===== src/rtl/prbs_pkg.sv =====
// Shared state type, PRBS-7 polynomial constants and prediction helper for the PRBS checker
// and the upstream PRBS source.
package prbs_pkg;

  localparam int unsigned PRBS7_W   = 7;
  localparam int unsigned PRBS7_TAP = 6;

  typedef enum logic [0:0] {
    StSearch,
    StLocked
  } chk_state_e;

  // State bit 0 holds the newest bit; prediction taps at positions w and tap.
  function automatic logic prbs_pred(input logic [31:0] state, input int unsigned w,
                                     input int unsigned tap);
    return state[5'(w - 1)] ^ state[5'(tap - 1)];
  endfunction

endpackage


===== src/rtl/prbs_lfsr.sv =====
// Shift/feedback register for x^W + x^Tap + 1; shifts in either an external bit or its own
// feedback.
module prbs_lfsr
  import prbs_pkg::*;
#(
  parameter int unsigned W   = PRBS7_W,
  parameter int unsigned Tap = PRBS7_TAP
) (
  input  logic         clk_i,
  input  logic         rst_ni,
  input  logic         shift_i,
  input  logic         sel_ext_i,
  input  logic         ext_bit_i,
  output logic [W-1:0] state_o,
  output logic         fb_o
);

  logic [W-1:0] state_q, state_d;

  assign fb_o    = prbs_pred(32'(state_q), W, Tap);
  assign state_o = state_q;

  always_comb begin
    state_d = state_q;
    if (shift_i) begin
      state_d = {state_q[W-2:0], sel_ext_i ? ext_bit_i : fb_o};
    end
  end

  always_ff @(posedge clk_i or negedge rst_ni) begin
    if (!rst_ni) begin
      state_q <= '0;
    end else begin
      state_q <= state_d;
    end
  end

endmodule


===== config.mk =====
export PLATFORM = asap7
export DESIGN_NAME = prbs_lfsr
export DESIGN_NICKNAME = d
export VERILOG_FILES = /design/src/rtl/prbs_pkg.sv /design/src/rtl/prbs_lfsr.sv
export SDC_FILE = /design/constraint.sdc
export NUM_CORES = 1
export LEC_CHECK = 0
export BUFFER_PORTS_ARGS = -buffer_cell BUFx4_ASAP7_75t_R
export CORE_AREA = 1 1 5.1 5.3
export CORNER = WC
export CTS_CLUSTER_SIZE = 40
export DETAILED_ROUTE_END_ITERATION = 7
export DIE_AREA = 0 0 6.1 6.3
export MAX_ROUTING_LAYER = M5
export PLACE_DENSITY_LB_ADDON = 0.08
export SLEW_MARGIN = 20
export SYNTH_ARGS = -nofsm -noshare
export SYNTH_HDL_FRONTEND = slang
export SYNTH_SLANG_ARGS = --single-unit

===== constraint.sdc =====
# times in ps, capacitances in fF
create_clock -name clk_i -period 335 [get_ports clk_i]
set_input_delay 100.5 -clock clk_i [delete_from_list [all_inputs] [get_ports clk_i]]
set_output_delay 100.5 -clock clk_i [all_outputs]
set_load 10 [all_outputs]

# Yosys cells after proc, flatten, opt, wreduce, memory -nomap -nowiden
# Index checks and enable logic that the tools add are counted.
[classes]
n_reduce_logical = 0
magnitude_cmp = 0
bitwise = 1
mul = 0
div_mod_pow = 0
mux = 1
n_eq_ne = 0
shifts = 0
add_sub_neg = 0
[op_table]
columns = ["operator", "n"]
rows = [
  ["$mux W1", 1],
  ["$xor A1 B1 Y1", 1],
]
[word_totals]
latch_bits = 0
output_inout_bits = 8
romBits = 0
memories = 0
elab_cells = 3
in_bits = 5
regBits = 7
mem_bits_rw = 0

# Longest topological paths before layout
[logic_depth]
word_depth = 2
ltp_mapped = 4
mapped_depth_nobuf = 3

# Least setup slack after synthesis
# Ideal clock, no wire load.
[synth_timing]
kind = "reg2reg"
startpoint = "register state_q[5] (netlist: state_o[5])"
endpoint = "register state_q[0] (netlist: state_o[0])"
setup_slack_ps = 7.6
period_less_slack_ps = 327.4
arrival_time_ps = 294.9
n_path_buf = 1
path_stages_with_launch = 5
cell_sequence = "DFFASRHQNx1 -> XOR2x2 -> OR3x1 -> OA211x2 -> BUFx6f"
[synth_via]
elab_chain_len = 2
[synth_rtl]
columns = ["element", "line_no", "text"]
rows = [
  ["start: declaration", "prbs_lfsr.sv:18", "logic [W-1:0] state_q, state_d;"],
  ["start signal: assignment", "prbs_lfsr.sv:34", "state_q <= state_d;"],
  ["$xor A1 B1 Y1", "prbs_pkg.sv:16", "return state[5'(w - 1)] ^ state[5'(tap - 1)];"],
  ["via fb_o", "prbs_lfsr.sv:15", "output logic fb_o"],
  ["$mux W1", "prbs_lfsr.sv:26", "state_d = {state_q[W-2:0], sel_ext_i ? ext_bit_i : fb_o};"],
]
# The timed path passes the listed nets, and every way through them passes these cells.
# A chain may end at the register's enable or synchronous reset.

# Worst setup path after layout
[layout_timing]
startpoint = "register state_q[6] (netlist: state_o[6])"
endpoint = "output port fb_o"
[layout_via]
elab_chain_len = 1
[layout_rtl]
columns = ["element", "line_no"]
rows = [
  ["$xor A1 B1 Y1", "prbs_pkg.sv:16"],
  ["end: declaration", "prbs_lfsr.sv:15"],
]
# No other way between the ends.

==> impl_metrics.toml <==
[outcome]
outcome = "complete, but fails checks"
violations = "setup timing"

[layout]
final_nets = 69
insertedDiodeCount = 0
largest_reg_flops = 7
drive_above_1_share = 0.540
area.growth.synth_to_final_pct = 67.1
fillers = 103
post-route-util = 0.500

[clocking]
clk_latency_ps = 54
clockBufferDepth = 2
clk_pin_slew_worst_paths_ps = 24
cts_tree = "done"
cts_buffers = 3
clockRootBuffer = "BUFx2"
numClockSinks = 7
htree_levels = 1

[timing]
fin_crit_sh = 1.05
timing.fmax_ghz = 2.85
fin_skew_ps = 2.71
fin_hold_ws_ps = 44.7
tns_ps = -19.4
worstMarginPinSlew_ps = 46.2
setup_viol = 2
fin_crit_ps = 351
timing.final.ws_setup_ps = -16.0
grt_setup_unrepaired = "yes"
maxSlewViolCount = 0
slew_headroom = 0.855
finalHoldViolCount = 0

[synth]
ys_ff_latch = 7
ys_warn_count = 1
synth_area_sq_um = 4.91
yosysSeqAreaShare = 0.540
syn_avg_cell_area_sq_um = 0.140
synthCells = 35
synth_cell_types = 11

[place]
place_congestion = 0.482
dp_hpwl_microns = 73
io_buffers = 12

[pwr]
pwr-share-comb = 0.523
internal_power_mw = 0.0505
p_per_area_nw_per_um2 = 10500
swShare = 0.415
peakVddDrop_v = 0.00294
p_leak_nw = 82.7
clock_power_share = 0.192
p_sw_mw = 0.0359
p_seq_frac = 0.285

[route]
via_per_inst = 4.02
post-route-drc-count = 0
routed_wl_microns = 96
routedWlPerCell_microns = 1.03
detail_route.first_pass.iterations = 2
vias = 374
ant_nets = 0
drt_first_iter_violations = 8

[setup_path]
crit_fanout = 2
endpoint_kind = "output port"
cpPeakStageDelay_ps = 98
worstSetupPathDepth = 2
critPathLaunchType = "flip-flop"
endpoint = "fb_o"
required_ps = 235
rr_worst_depth = 3
slowest_stage = "DFFASRHQNx1"
critPathKind = "flip-flop to output port"
worstReg2RegEnd = "state_o[0]"
timing.rr.start = "state_o[6]"
startpoint = "state_o[6]"
crit_family = "flip-flops"
path_buf_inv = 1
path_cells = "XOR2x2 -> BUFx6f"
arrival_ps = 251
regToRegSetupSlack_ps = 79

[worst_hold_path]
holdCritPathClass = "input port to async pin"

[die]
fp.dieW_microns = 6.10
rows = 15
start_util = 0.300
io_pins = 13
die_h_microns = 6.30
core_area_sq_um = 16.4
dieArea_sq_um = 38.4

[grt]
grt_max_degree = 11
grt_pass1_vias = 392
grt_pass1_wl_microns = 165
gr-usage-all-layers = 0.0456
grt_overflow = 0

[run]
maxCapViolCount = 0
## area by class of cell
class,instances,area [sq um],share of cell area
clock buffers,4,0.292,0.0355
multi-input cells,16,1.60,0.195
tie cells,7,0.306,0.0373
well taps,30,0.875,0.107
repair buffers,20,2.06,0.250
inverters,9,0.423,0.0515
flip-flops and latches,7,2.65,0.323
## kinds of logic (layout without fill, tap and decap cells)
logic type      after synthesis  after routing  synth area share
compound gates                7              7             0.148
xor+xnor                      1              1            0.0326
buf+inv                      11             33             0.125
flops                         7              7             0.540
other cells                   1              7           0.00890
simple gates                  8              8             0.145
## synth_stat cells (all sizes together)
cell type | instances | area (sq um)
BUF | 2 | 0.219
DFFASRHQN | 7 | 2.65
INV | 9 | 0.394
NAND2 | 6 | 0.525
OA21 | 6 | 0.612
OA211 | 1 | 0.117
OR3 | 2 | 0.190
TIEHI | 1 | 0.0437
XOR2 | 1 | 0.160
## power groups by stage
stage	combinational, mW	sequential (mW)	clock (mW)
2_1_floorplan	0.0289	0.0254	0
3_3_place_gp	0.0377	0.0256	0
3_5_place_dp	0.0377	0.0258	0
4_1_cts	0.0426	0.0250	0.0168
5_1_grt	0.0466	0.0249	0.0174
6_report	0.0452	0.0246	0.0166
## routing by layer
layer | track usage | wire length [microns] | part of all wire | vias to the layer above
M1 | - | - | - | 151
M2 | 0.0745 | 37 | 0.39 | 196
M3 | 0.0602 | 45 | 0.47 | 19
M4 | 0.0161 | 7 | 0.073 | 8
M5 | 0.0239 | 5 | 0.052 | 0
M6 | - | 0 | 0 | 0
M7 | - | 0 | 0 | -
## layout by cell type, fill, tap and decap left out
cell type	Yosys	routed
BUFx2	1	11
INVx1	9	8
DFFASRHQNx1	7	7
TIEHIx1	1	7
NAND2x1	6	6
OA21x2	6	6
BUFx4	0	4
BUFx6f	1	4
BUFx4f	0	4
INVx3	0	1
XOR2x2	1	1
OR3x1	1	1
OR3x2	1	1
OA211x2	1	1
BUFx3	0	1
## stage by stage
stage / std cells / worst slack [ps] / instance area, sq um / power [mW]
floorplan: 41 / 7.64 / 5.18 / 0.0543
detailed placement: 82 / 17.6 / 7.13 / 0.0635
global route: 93 / -22.1 / 8.21 / 0.0889
global placement: 82 / 21.4 / 7.13 / 0.0633
CTS: 90 / -16.8 / 7.89 / 0.0844
finish: 93 / -16.0 / 8.21 / 0.0865
## worst min path at each step
stage / startpoint / to / cells past startpoint
2_1_floorplan: rst_ni / state_o[0] / 0
3_3_place_gp: state_o[4] / state_o[5] / 2
3_5_place_dp: state_o[4] / state_o[5] / 2
4_1_cts: rst_ni / state_o[0] / 1
5_1_grt: rst_ni / state_o[0] / 1
6_report: rst_ni / state_o[1] / 1
## timing repair
item | CTS | global route
cloned | 0 | 0
gates resized for setup | 9 | 5
setup buffers | 4 | 3
setup endpoints to repair | 8 | 8
pin swaps | 0 | 1
hold buffers | 0 | 0
Power figures use the tool's default switching activity.
